## src/rtl/mpt_pkg.sv

```systemverilog
`default_nettype none
// +----------------------------------------------------------------------------+
// | Module      : mpt_pkg                                                      |
// | Description : Shared types for the MPT walker control unit and its stage   |
// |               buffers: flush command/status encodings, the stage FSM state |
// |               enum, and the control/status port declaration macros.        |
// | Revision    : 1.0 - initial release                                        |
// +----------------------------------------------------------------------------+

// Port declaration helpers so every stage binds one index of the control
// unit's command/status arrays with identical widths.
`ifndef MPTW_CTRL_STATUS_PORT_MACROS
`define MPTW_CTRL_STATUS_PORT_MACROS
`define MPTW_FLUSH_CTRL_IN(name)    input  logic [$bits(mpt_pkg::mptw_flush_ctrl_e)-1:0]   name
`define MPTW_FLUSH_STATUS_OUT(name) output logic [$bits(mpt_pkg::mptw_flush_status_e)-1:0] name
`endif

package mpt_pkg;

  // Flush command from the control unit; bit 1 = drop all, bit 0 = drop speculative.
  typedef enum logic [1:0] {
    MPT_FLUSH_NONE = 2'b00,
    MPT_FLUSH_SPEC = 2'b01,
    MPT_FLUSH_ALL  = 2'b10
  } mptw_flush_ctrl_e;

  // All-ones means completed so the control unit can AND-reduce its status array.
  typedef enum logic {
    MPT_FLUSH_NOT_COMPLETED = 1'b0,
    MPT_FLUSHED_COMPLETED   = 1'b1
  } mptw_flush_status_e;

  typedef enum logic [1:0] {
    STAGE_RUN      = 2'd0,
    STAGE_FLUSHING = 2'd1,
    STAGE_DONE     = 2'd2
  } mpt_stage_state_e;

  localparam int unsigned C_STAGE_DEPTH = 2;

  // An entry survives a flush unless the ALL bit is set, or the SPEC bit is
  // set and the entry is speculative. A command with both bits set therefore
  // behaves as ALL.
  function automatic logic flush_keeps_entry(logic [1:0] cmd, logic spec);
    return ~cmd[1] & ~(cmd[0] & spec);
  endfunction

endpackage

`default_nettype wire

```

## src/rtl/mpt_stage_buffer.sv

```systemverilog
`default_nettype none
// +----------------------------------------------------------------------------+
// | Module      : mpt_stage_buffer                                             |
// | Description : Flushable two-entry elastic buffer between MPT walker        |
// |               pipeline stages. Full-throughput valid/ready streaming,      |
// |               ALL/SPEC flush with in-order compaction of survivors, and    |
// |               a completion status back to the walker control unit.         |
// | Revision    : 1.0 - initial release                                        |
// +----------------------------------------------------------------------------+
module mpt_stage_buffer
  import mpt_pkg::*;
#(
  parameter int unsigned DATA_WIDTH = 64,
  parameter int unsigned DEPTH      = 2
) (
  input  logic                  clk_i,
  input  logic                  rst_ni,
  `MPTW_FLUSH_CTRL_IN(flush_ctrl_i),
  `MPTW_FLUSH_STATUS_OUT(flush_status_o),
  input  logic                  s_valid_i,
  output logic                  s_ready_o,
  input  logic [DATA_WIDTH-1:0] s_data_i,
  input  logic                  s_spec_i,
  output logic                  m_valid_o,
  input  logic                  m_ready_i,
  output logic [DATA_WIDTH-1:0] m_data_o,
  output logic                  m_spec_o,
  output logic                  busy_o
);

  // The slot/compaction logic below is written for exactly two entries.
  if (DEPTH != C_STAGE_DEPTH) begin : g_depth_check
    $error("mpt_stage_buffer: DEPTH must be 2");
  end

  mpt_stage_state_e      r_state;
  mpt_stage_state_e      w_state_next;
  logic                  w_latch_cmd;
  logic [1:0]            r_cmd;

  // Slot 0 is the head, slot 1 the tail; a valid tail implies a valid head.
  logic [1:0]            r_valid;
  logic [1:0]            r_spec;
  logic [DATA_WIDTH-1:0] r_data [C_STAGE_DEPTH];

  logic                  w_cmd_none;
  logic                  w_run;
  logic [1:0]            w_count;
  logic                  w_push;
  logic                  w_pop;
  logic [1:0]            w_keep;

  assign w_cmd_none = (flush_ctrl_i == MPT_FLUSH_NONE);
  assign w_run      = (r_state == STAGE_RUN);
  assign w_count    = {1'b0, r_valid[0]} + {1'b0, r_valid[1]};

  // Handshakes are suppressed the moment a command appears, so the cycle that
  // moves the FSM into FLUSHING never transfers anything.
  assign s_ready_o = w_run & w_cmd_none & (w_count < 2'(C_STAGE_DEPTH));
  assign m_valid_o = w_run & w_cmd_none & r_valid[0];
  assign m_data_o  = r_data[0];
  assign m_spec_o  = r_spec[0];

  assign w_push = s_valid_i & s_ready_o;
  assign w_pop  = m_valid_o & m_ready_i;

  assign w_keep[0] = r_valid[0] & flush_keeps_entry(r_cmd, r_spec[0]);
  assign w_keep[1] = r_valid[1] & flush_keeps_entry(r_cmd, r_spec[1]);

  assign flush_status_o = (r_state == STAGE_DONE) ? MPT_FLUSHED_COMPLETED
                                                  : MPT_FLUSH_NOT_COMPLETED;
  assign busy_o = r_valid[0] | r_valid[1] | ~w_run;

  // State register plus the command latched when a flush starts.
  always_ff @(posedge clk_i or negedge rst_ni) begin
    if (!rst_ni) begin
      r_state <= STAGE_RUN;
      r_cmd   <= MPT_FLUSH_NONE;
    end else begin
      r_state <= w_state_next;
      if (w_latch_cmd) begin
        r_cmd <= flush_ctrl_i;
      end
    end
  end

  // Next state: one FLUSHING cycle, then DONE until the command drops. A
  // different command arriving while in DONE starts another flush.
  always_comb begin
    w_state_next = r_state;
    w_latch_cmd  = 1'b0;
    case (r_state)
      STAGE_RUN: begin
        if (!w_cmd_none) begin
          w_state_next = STAGE_FLUSHING;
          w_latch_cmd  = 1'b1;
        end
      end
      STAGE_FLUSHING: begin
        w_state_next = STAGE_DONE;
      end
      STAGE_DONE: begin
        if (w_cmd_none) begin
          w_state_next = STAGE_RUN;
        end else if (flush_ctrl_i != r_cmd) begin
          w_state_next = STAGE_FLUSHING;
          w_latch_cmd  = 1'b1;
        end
      end
      default: begin
        w_state_next = STAGE_RUN;
      end
    endcase
  end

  // Slot storage: streaming push/pop in RUN, filter-and-compact in FLUSHING.
  always_ff @(posedge clk_i or negedge rst_ni) begin
    if (!rst_ni) begin
      r_valid   <= 2'b00;
      r_spec    <= 2'b00;
      r_data[0] <= '0;
      r_data[1] <= '0;
    end else if (r_state == STAGE_FLUSHING) begin
      if (w_keep[0]) begin
        // Head survives in place; tail stays behind it only if it survives too.
        r_valid[1] <= w_keep[1];
      end else begin
        // Head dropped: the tail (if kept) slides forward to stay in order.
        r_valid[0] <= w_keep[1];
        r_spec[0]  <= r_spec[1];
        r_data[0]  <= r_data[1];
        r_valid[1] <= 1'b0;
      end
    end else if (w_pop) begin
      if (w_push) begin
        // Pop with push is only possible at one entry: the new item is the head.
        r_spec[0] <= s_spec_i;
        r_data[0] <= s_data_i;
      end else begin
        r_valid[0] <= r_valid[1];
        r_spec[0]  <= r_spec[1];
        r_data[0]  <= r_data[1];
        r_valid[1] <= 1'b0;
      end
    end else if (w_push) begin
      if (!r_valid[0]) begin
        r_valid[0] <= 1'b1;
        r_spec[0]  <= s_spec_i;
        r_data[0]  <= s_data_i;
      end else begin
        r_valid[1] <= 1'b1;
        r_spec[1]  <= s_spec_i;
        r_data[1]  <= s_data_i;
      end
    end
  end

endmodule

`default_nettype wire

```

## config.mk

```make
export PLATFORM = ihp-sg13g2
export DESIGN_NAME = mpt_stage_buffer
export DESIGN_NICKNAME = d
export VERILOG_FILES = /design/src/rtl/mpt_pkg.sv /design/src/rtl/mpt_stage_buffer.sv
export SDC_FILE = /design/constraint.sdc
export NUM_CORES = 1
export LEC_CHECK = 0
export ABC_AREA = 1
export BUFFER_PORTS_ARGS = -buffer_cell sg13g2_buf_2
export CAP_MARGIN = 20
export CORE_UTILIZATION = 60
export CTS_CLUSTER_DIAMETER = 80
export DETAILED_ROUTE_END_ITERATION = 8
export PLACE_DENSITY = 0.87
export SLEW_MARGIN = 20
export SYNTH_ARGS = -nofsm -noshare
export SYNTH_HDL_FRONTEND = slang
export SYNTH_SLANG_ARGS = --single-unit
```

## constraint.sdc

```tcl
create_clock -name clk_i -period 3.5 [get_ports clk_i]
set_input_delay 0.7 -clock clk_i [delete_from_list [all_inputs] [get_ports clk_i]]
set_output_delay 0.7 -clock clk_i [all_outputs]
set_load 0.01 [all_outputs]
```

==> reports/results.ini, run 1 <==
[run_status]
status = finished with violations
violations = max-fanout violations

[sta]
timing.fmax_mhz = 460
drv_fanout = 1
finalCriticalPeriod_ns = 2.17
setup_viol_count_final = 0
fin_skew_ns = 0.0177
period_share_pct = 62.1
tightest_slew_ns = 0.333
final.setup.tns_ns = 0
final_hold_viol_count = 0
rsz0062_at_grt = no
max_slew_margin_pct = 86.7
slew_viol_final = 0

[grt]
grt_pass1_vias = 5986
grt_pass1_wl_um = 38100
overflow = 0
grt_max_degree = 17
antenna_found_initial = 0
grt.total_usage_pct = 9.91

[floorplan]
fp.coreArea_um2 = 20200
pin_count = 140
tap_cells = 0
rows = 37
start_util_pct = 62.4
fp.dieW_um = 180
dieArea_um2 = 32400
die_y_um = 180

[logic_synthesis]
synthTopCellsByArea = dfrbpq_1, nand2_1, nand3_1, o21ai_1, buf_1
synth_cells = 890
yosysWarningCount = 1
synth_top_area_cell = dfrbpq_1
ys_seq_area_share_pct = 52.8
synthesis.area_um2 = 12600
synth_top_area_share_pct = 52.8
synth_cell_types = 21
ys_ff_latch = 136
syn_area_per_cell_um2 = 14.2
syn-num-nets = 961

[clock_network]
cts_buffers = 49
clock_path_buffers = 3
cts_tree = done
cts_root_buf = buf_8
clkSinkCount = 136
cts_max_level = 5
post_cts_resized = 0
cts_setup_buffers = 0
insertion_delay_ns = 0.37
hold_buffers = 0
clk_pin_slew_ns = 0.03

[critical_path]
reg2regPathDepth = 13
start_kind = primary input
rr_endpoint = m_data_o[20]
reg2reg_from = r_state[0]
worstPathArrival_ns = 2.42
crit_fanout = 8
path_common_cell = buf_1
cp_top_family = buffers and inverters
cp-startpoint = flush_ctrl_i[0]
crit_path_end_kind = register
required_ns = 3.75
crit_type = primary input to register
regToRegSetupSlack_ns = 1.55
worstPathCellList = buf_2 -> nor2_2 -> nand4_1 -> nand2_1 -> buf_1 -> buf_1 -> buf_1 -> buf_1 -> buf_1 -> buf_1 -> nand3_1 -> nand2_1 -> nand2_1 -> nand2_1
slowest_stage = nand4_1
cpPeakStageDelay_ns = 0.19
cp.buffers_inverters = 7

[detailed_routing]
dr_wl_metal4_um = 692
routed_wl_um = 24100
final_antenna_net_count = 0
routed_via_density = 5.55
drt_iter0_markers = 369
drt-pass1-iter-count = 5
num_vias = 5903
wl_metal2_um = 12700
route.detailed.drc = 0
wl_metal3_um = 10700
routedWlPerCell_um = 22.7

[final_layout]
nets = 1128
area_growth_pct = 18.6
n_antenna_cell = 0
drive_gt1_share_pct = 18.3
postLayoutCoreUtil_pct = 74.0

[pwr]
power.leakage_nw = 444
power_w = 0.00642
p_per_area_nw_per_um2 = 429
ir_worst_vdd_uv = 5300

[job]
maxCapViolations = 0

[placement]
gp_congestion = 0.536
hpwl_um = 17900
numPortBuffers = 139

[min_path]
worstHoldStart = m_data_o[30]
min_to = m_data_o[30]
hold_path.class = register to register
min_path_cells = 2

worst register-to-register path, delay by kind of cell, from the launching register on:
| family | cells | stage delay (ns) |
|---|---|---|
| flip-flops | 1 | 0.20 |
| AND/OR/NAND/NOR | 7 | 0.65 |
| buffers and inverters | 6 | 1.00 |
stage by stage:
stage	hold WS (ns)	std cells	cell area (um^2)	setup WS (ns)
5_1_grt	0.301	1063	15000	1.14
6_report	0.287	1063	15000	1.33
3_3_place_gp	0.277	1006	13400	1.11
3_5_place_dp	0.282	1006	13400	1.04
4_1_cts	0.289	1063	15000	1.37
2_1_floorplan	0.268	890	12600	1.85
cell families (layout without fill, tap and decap cells):
kind of cell              after synthesis  after routing  share of synthesized area (%)
and+or+nand+nor                       490            490                           29.4
buffers and inverters                 190            363                           12.3
DFF                                   136            136                           52.8
AOI/OAI and AO/OA                      71             71                           5.13
xor gates and xnor gates                2              2                          0.230
muxes                                   1              1                          0.144
metal layers:
| layer | up-vias | GRT usage, % | part of all wire, % |
|---|---|---|---|
| Metal1 | 3131 | - | - |
| Metal2 | 2639 | 25.1 | 53 |
| Metal3 | 133 | 15.6 | 44 |
| Metal4 | 0 | 0 | 2.9 |
| Metal5 | - | 0 | 0 |
worst max path at each step:
stage,depth (start not counted),slack [ns],endpoint
floorplan,13,1.85,r_spec[0]
global placement,12,1.11,r_data[21]
detailed placement,14,1.04,m_data_o[20]
CTS,14,1.37,m_data_o[20]
global route,14,1.14,m_data_o[21]
finish,14,1.33,m_data_o[20]
cell type report:
class	count	area [um^2]
fillers	881	5250
repair buffers	233	1940
inverters	73	401
flip-flops and latches	136	6660
multi-input cells	564	4410
clock inverters	8	43.5
clock buffers	49	1500
registers in the layout, indices dropped and copies added (netlist names):
| register | cells |
|---|---|
| r_state | 2 |
| r_cmd | 2 |
| r_spec | 2 |
| r_valid | 2 |
| m_data_o | 64 |
| r_data | 64 |
synthesized netlist by cell type:
| master | n |
|---|---|
| inv_2 | 2 |
| nand2_2 | 1 |
| buf_2 | 23 |
| buf_1 | 69 |
| buf_4 | 17 |
| nor2b_1 | 2 |
| nand4_1 | 2 |
| mux2_1 | 1 |
| nor2_2 | 3 |
| nand2_1 | 406 |
| a21oi_1 | 2 |
| xor2_1 | 2 |
| a21o_1 | 1 |
| o21ai_1 | 68 |
| buf_8 | 8 |
| nand3b_1 | 1 |
| nand3_1 | 68 |
| inv_1 | 71 |
| nor3_1 | 1 |
| nor2_1 | 6 |
| dfrbpq_1 | 136 |
cell usage in the layout (no fill, tap or decap):
master,n
nand4_1,2
a21o_1,1
nor2b_1,2
mux2_1,1
nand2_2,1
nor3_1,1
nand3b_1,1
nand2_1,406
dfrbpq_1,136
xor2_1,2
inv_1,79
a21oi_1,2
nand3_1,68
buf_8,33
o21ai_1,68
buf_16,16
inv_2,2
buf_1,94
nor2_2,3
nor2_1,6
buf_2,139
power breakdown:
part | switching, W | total [W] | internal [W]
Combinational | 0.000767 | 0.00126 | 0.000496
Sequential | 0.000226 | 0.00322 | 0.00300
Clock | 0.000571 | 0.00193 | 0.00136
Total | 0.00156 | 0.00642 | 0.00485
Power figures use the tool's default switching activity.
==> run 2, diff against run 1 <==
--- a/config.mk
+++ b/config.mk
@@ -8,10 +8,10 @@
 export ABC_AREA = 1
 export BUFFER_PORTS_ARGS = -buffer_cell sg13g2_buf_2
 export CAP_MARGIN = 20
-export CORE_UTILIZATION = 60
+export CORE_UTILIZATION = 56
 export CTS_CLUSTER_DIAMETER = 80
 export DETAILED_ROUTE_END_ITERATION = 8
-export PLACE_DENSITY = 0.87
+export PLACE_DENSITY = 0.82
 export SLEW_MARGIN = 20
 export SYNTH_ARGS = -nofsm -noshare
 export SYNTH_HDL_FRONTEND = slang
==> constraint.sdc (replaced) <==
create_clock -name clk_i -period 2.1 [get_ports clk_i]
set_input_delay 0.42 -clock clk_i [delete_from_list [all_inputs] [get_ports clk_i]]
set_output_delay 0.42 -clock clk_i [all_outputs]
set_load 0.01 [all_outputs]
==> run 2 against run 1 <==
  * The run still ends with max-fanout violations unresolved
  * Combinational power grew 69%
  * Register-to-register slack lost 1.1 ns
  * Via count shrank 0.61%
  * Total power grew 67%
  * Clock skew shrank 0.012 ns
  * Wire length grew 1.3%
  * Die area grew 5.7%
  * Final area grew 0.32%
  * Critical path depth shrank 2
  * Cell count grew 0.47%
  * Global-route usage shrank 0.23 points
  * Flip-flop and latch count is the same
  * Largest cell class unchanged
  * Largest power group unchanged
==> reports/results.ini, run 2 (synthesized netlist as in run 1, its figures left out) <==
[detailed_routing]
routed_via_density = 5.49  ; -1.1%
num_vias = 5867  ; -0.61%
final_antenna_net_count = 0  ; unchanged
routedWlPerCell_um = 22.9  ; +0.83%
drt_iter0_markers = 295  ; -20%
drt-pass1-iter-count = 4  ; -1
route.detailed.drc = 0  ; unchanged
routed_wl_um = 24400  ; +1.3%

[final_layout]
final_cell_mix = nand2_1, buf_2, dfrbpq_1
area_growth_pct = 19.0
n_antenna_cell = 0  ; unchanged
layout_commonest_cell = nand2_1
nets = 1133  ; +0.44%
multi_input_area_um2 = 4410  ; unchanged
postLayoutCoreUtil_pct = 68.0  ; -6.1 points
drive_gt1_share_pct = 18.7  ; +0.48 points
fill_cells = 1049  ; +19%
regArea_um2 = 6660  ; unchanged

[critical_path]
rr_endpoint = m_data_o[1]
reg2reg_from = r_valid[0]
crit_fanout = 8  ; unchanged
worstPathCellList = nand2_1 -> inv_1 -> nor2_2 -> nand2_2 -> buf_1 -> buf_1 -> buf_1 -> buf_1 -> nand3_1 -> nand2_1 -> nand2_1 -> nand2_1
crit_path_end_kind = register
cp_top_family = buffers and inverters
required_ns = 2.35  ; -1.40 ns
crit_type = register to register
cpPeakStageDelay_ns = 0.25  ; +0.06 ns
worstPathArrival_ns = 1.86  ; -0.56 ns
start_kind = register
regToRegSetupSlack_ns = 0.49  ; -1.06 ns
slowest_stage = dfrbpq_1
reg2regPathDepth = 12  ; -1
cp.buffers_inverters = 5  ; -2

[placement]
pre_cts_ws_ns = 0.271  ; -0.772 ns
hpwl_um = 18200  ; +1.3%
numPortBuffers = 139  ; unchanged
gp_congestion = 0.533  ; -0.47%

[sta]
period_share_pct = 76.8
tightest_slew_ns = 0.243  ; -0.0902 ns
fin_skew_ns = 0.00571  ; -0.0120 ns
timing.fmax_mhz = 620
drv_fanout = 1  ; unchanged
holdWs_ns = 0.233  ; -0.0544 ns
slew_viol_final = 0  ; unchanged
final.setup.tns_ns = 0  ; unchanged
setup_viol_count_final = 0  ; unchanged
setup_ws_ns = 0.486  ; -0.839 ns
max_slew_margin_pct = 90.3  ; +3.6 points
final_hold_viol_count = 0  ; unchanged
rsz0062_at_grt = no
finalCriticalPeriod_ns = 1.61

[pwr]
ir_worst_vdd_uv = 43000  ; +710%
clkPwrFrac_pct = 29.9  ; -0.2 points
p_per_area_nw_per_um2 = 713  ; +66%
power_w = 0.0107  ; +67%
seqPwrFrac_pct = 50.1  ; about the same
p_int_w = 0.00811  ; +67%
p_sw_w = 0.00260  ; +66%
netSwitchingFraction_pct = 24.3  ; -0.078 points
p_comb_share_pct = 19.9  ; +0.2 points
power.leakage_nw = 552  ; +24%

[clock_network]
clk_pin_slew_ns = 0.02  ; about the same
cts_root_buf = buf_8
hold_buffers = 0  ; unchanged
cts_setup_buffers = 0  ; unchanged
insertion_delay_ns = 0.37  ; about the same
clock_path_buffers = 3  ; unchanged
cts_tree = done
clkSinkCount = 136  ; unchanged
post_cts_resized = 0  ; unchanged
cts_buffers = 49  ; unchanged
cts_max_level = 5  ; unchanged

[grt]
grt_pass1_vias = 6147  ; +2.7%
grt_pass1_wl_um = 38400  ; +0.87%
grt_max_degree = 17  ; unchanged
antenna_found_initial = 0  ; unchanged
overflow = 0  ; unchanged
grt.total_usage_pct = 9.67  ; -0.23 points

[floorplan]
die_y_um = 185  ; +2.8%
rows = 39  ; +5.4%
fp.coreArea_um2 = 22100  ; +9.3%
pin_count = 140  ; unchanged
fp.dieW_um = 185  ; +2.8%
tap_cells = 0  ; unchanged
start_util_pct = 57.1  ; -5.3 points
dieArea_um2 = 34300  ; +5.7%

[job]
maxCapViolations = 0  ; unchanged

[min_path]
min_path_cells = 3  ; +1
worstHoldStart = s_data_i[40]
hold_path.class = primary input to register
min_to = r_data[40]

[run_status]
violations = max-fanout violations
status = finished with violations

run 2: changes by cell type in the layout (fill, tap and decap cells not counted), sizes merged:
cell | previous run | this run
buf | 282 | 287
run 2: cell type report:
type / count / area share (%)
clock buffer: 49 / 10.0
clock inverter: 8 / 0.290
multi-input combinational: 564 / 29.4
inverter: 73 / 2.67
timing repair buffer: 238 / 13.3
sequential: 136 / 44.4
run 2: worst max-delay path by stage:
stage	from	end	slack, ns	cells past startpoint
finish	r_valid[0]	m_data_o[1]	0.49	12
global route	r_valid[0]	m_data_o[1]	0.31	12
CTS	r_valid[0]	m_data_o[1]	0.50	12
detailed placement	flush_ctrl_i[0]	m_data_o[18]	0.27	13
global placement	flush_ctrl_i[0]	m_data_o[19]	0.32	13
floorplan	flush_ctrl_i[0]	r_spec[0]	0.73	13
run 2: power by group through the flow:
| stage | sequential (W) | combinational, W | clock [W] |
|---|---|---|---|
| final | 0.00537 | 0.00213 | 0.00321 |
| after global routing | 0.00545 | 0.00241 | 0.00336 |
| after CTS | 0.00537 | 0.00215 | 0.00323 |
| after detailed placement | 0.00539 | 0.00211 | 0 |
| after global placement | 0.00537 | 0.00207 | 0 |
| after floorplan | 0.00526 | 0.00169 | 0 |
run 2: stage by stage:
step	instance area [um^2]	std cells
after floorplan	12600	890
after global placement	13500	1011
after detailed placement	13500	1011
after CTS	15000	1068
after global routing	15000	1068
final	15000	1068
run 2: worst reg2reg max path: cells and delay by family, from the launching register on:
kind          cells  stage delay [ns]
flops             1             0.25
simple gates      7             0.45
buf+inv           5             0.81
run 2: per-layer routing:
metal / wire (um) / track usage, %
Metal4: 598 / 0.0786
Metal5: 4 / 0
Metal3: 10900 / 15.7
Metal2: 12900 / 23.7
==> run 3, diff against run 2 <==
==> constraint.sdc (replaced) <==
create_clock -name clk_i -period 1.5 [get_ports clk_i]
set_input_delay 0.3 -clock clk_i [delete_from_list [all_inputs] [get_ports clk_i]]
set_output_delay 0.3 -clock clk_i [all_outputs]
set_load 0.01 [all_outputs]
==> run 3 against run 2 <==
  * The flow still finishes with violations (max-fanout violations)
  * Count of clock-buffer cells in the layout is the same
  * Critical path depth shrank 3
  * Non-clock buffer count is 24 higher
  * Critical endpoint is now r_data[38]
==> reports/results.ini, run 3 (synthesized netlist as in run 1, its figures left out) <==
[run_status]
status = finished with violations
violations = max-fanout violations

[critical_path]
reg2regPathDepth = 9  ; -3
slowest_stage = dfrbpq_1
cp_top_family = buffers and inverters
crit_fanout = 8  ; unchanged
crit_path_end_kind = register
start_kind = register
rr_endpoint = r_data[38]
reg2reg_from = r_state[0]
crit_type = register to register
worstPathArrival_ns = 1.59  ; -0.27 ns
worstPathCellList = nor2_2 -> nand4_1 -> buf_1 -> nand4_1 -> buf_4 -> buf_1 -> buf_2 -> nand2_1 -> o21ai_1
regToRegSetupSlack_ns = 0.13  ; -0.35 ns
cpPeakStageDelay_ns = 0.20  ; -0.05 ns
required_ns = 1.73  ; -0.62 ns
cp.buffers_inverters = 4  ; -1

[final_layout]
fin_cells = 1092  ; +2.2%
nets = 1157  ; +2.1%
area_growth_pct = 22.0
final_cell_mix = nand2_1, buf_2, dfrbpq_1
n_antenna_cell = 0  ; unchanged
fin_area_um2 = 15400  ; +2.5%
drive_gt1_share_pct = 21.0  ; +2.2 points
layout_commonest_cell = nand2_1

[sta]
drv_fanout = 1  ; unchanged
final_hold_viol_count = 0  ; unchanged
fin_skew_ns = 0.00930  ; +0.00359 ns
timing.fmax_mhz = 731  ; +18%
final.setup.tns_ns = 0  ; unchanged
max_slew_margin_pct = 90.8  ; +0.44 points
rsz0062_at_grt = no
holdWs_ns = 0.110  ; -0.123 ns
slew_viol_final = 0  ; unchanged
setup_viol_count_final = 0  ; unchanged
setup_ws_ns = 0.132  ; -0.354 ns
finalCriticalPeriod_ns = 1.37  ; -0.246 ns
tightest_slew_ns = 0.232  ; -0.0111 ns
period_share_pct = 91.2  ; +14 points

[pwr]
p_int_w = 0.0116  ; +43%
netSwitchingFraction_pct = 24.0  ; -0.32 points
p_per_area_nw_per_um2 = 990  ; +39%
power.leakage_nw = 535  ; -3.0%
seqPwrFrac_pct = 49.4  ; -0.7 points
ir_worst_vdd_uv = 14100  ; -67%
clkPwrFrac_pct = 29.3  ; -0.6 points
p_comb_share_pct = 21.2  ; +1.3 points
p_sw_w = 0.00365  ; +40%

[grt]
grt_max_degree = 17  ; unchanged
overflow = 0  ; unchanged
grt.total_usage_pct = 9.70  ; +0.026 points
antenna_found_initial = 0  ; unchanged
grt_pass1_wl_um = 38600  ; +0.50%
grt_pass1_vias = 6148  ; +0.016%

[placement]
pre_cts_ws_ns = -0.0149  ; -0.286 ns
placed_area_um2 = 13800  ; +2.7%
hpwl_um = 18500  ; +1.8%
numPortBuffers = 139  ; unchanged
dp.cells = 1034  ; +2.3%
gp_congestion = 0.537  ; +0.58%

[clock_network]
cts_buffers = 49  ; unchanged
clkSinkCount = 136  ; unchanged
clock_path_buffers = 3  ; unchanged
cts_max_level = 5  ; unchanged
insertion_delay_ns = 0.37  ; about the same
cts_tree = done
clk_pin_slew_ns = 0.02  ; about the same
hold_buffers = 0  ; unchanged
cts_root_buf = buf_8

[job]
maxCapViolations = 0  ; unchanged

[detailed_routing]
route.detailed.drc = 0  ; unchanged
routedWlPerCell_um = 22.0  ; -3.7%
drt-pass1-iter-count = 4  ; unchanged
num_vias = 5857  ; -0.17%
wl_metal2_um = 12500  ; -2.9%
routed_wl_um = 24000  ; -1.5%
wl_metal3_um = 10900  ; -0.68%
dr_wl_metal4_um = 623  ; +4.2%
routed_via_density = 5.36  ; -2.4%
drt_iter0_markers = 283  ; -4.1%
final_antenna_net_count = 0  ; unchanged

[floorplan]
rows = 39  ; unchanged
pin_count = 140  ; unchanged
start_util_pct = 57.1  ; unchanged
fp.coreArea_um2 = 22100  ; unchanged
die_y_um = 185  ; unchanged
dieArea_um2 = 34300  ; unchanged
tap_cells = 0  ; unchanged
fp.dieW_um = 185  ; unchanged

[min_path]
hold_path.class = primary input to register
worstHoldStart = s_data_i[11]
min_path_cells = 3  ; unchanged
min_to = r_data[11]

==> run 3: cell count changes in the layout (fill, tap and decap cells not counted) <==
cell	before	now
buf_4	0	9
buf_1	93	88
buf_8	33	40
buf_2	145	158
==> run 3: worst max path at each step <==
stage                               to  cells past startpoint  slack [ns]             from
after floorplan              r_spec[0]                     13        0.25  flush_ctrl_i[0]
after global placement    m_data_o[34]                     12       0.002  flush_ctrl_i[0]
after detailed placement  m_data_o[12]                     12       -0.01  flush_ctrl_i[0]
after CTS                  m_data_o[8]                     10        0.14       r_state[0]
after global routing      m_data_o[26]                     13       0.005       r_state[0]
final                       r_data[38]                      9        0.13       r_state[0]
==> run 3: worst min-delay path: stages <==
cell     delay (ns)
buf_2          0.06
inv_1          0.03
o21ai_1        0.05
==> run 3: per-layer routing <==
metal / global-route usage, % / share of wire, % / up-vias
Metal5: 0 / 0.19 / -
Metal4: 0.0524 / 2.6 / 2
Metal3: 15.9 / 45 / 94
Metal2: 23.6 / 52 / 2573
Metal1: - / - / 3188
==> run 3: layout make-up <==
| cell class | count | area (um^2) |
|---|---|---|
| clock inverters | 8 | 43.5 |
| flip-flops and latches | 136 | 6660 |
| fillers | 1035 | 6690 |
| clock buffers | 49 | 1500 |
| inverters | 73 | 401 |
| repair buffers | 262 | 2370 |
| multi-input cells | 564 | 4410 |
==> run 3: repair_timing <==
item,CTS,global route
resized for setup,0,2
setup endpoints to repair,0,8
setup buffers,0,1
==> run 3: stage by stage <==
step                utilization [%]  total power [W]
detailed placement             62.6           0.0108
global route                   69.7           0.0160
finish                         69.7           0.0152
floorplan                         -          0.00972
global placement               62.6           0.0107
CTS                            69.6           0.0153
==> run 3: power groups by stage <==
| stage | registers, W | clock network, W | logic (W) |
|---|---|---|---|
| after floorplan | 0.00736 | 0 | 0.00236 |
| after global placement | 0.00753 | 0 | 0.00314 |
| after detailed placement | 0.00755 | 0 | 0.00323 |
| after CTS | 0.00753 | 0.00450 | 0.00326 |
| after global routing | 0.00763 | 0.00470 | 0.00366 |
| final | 0.00753 | 0.00447 | 0.00323 |
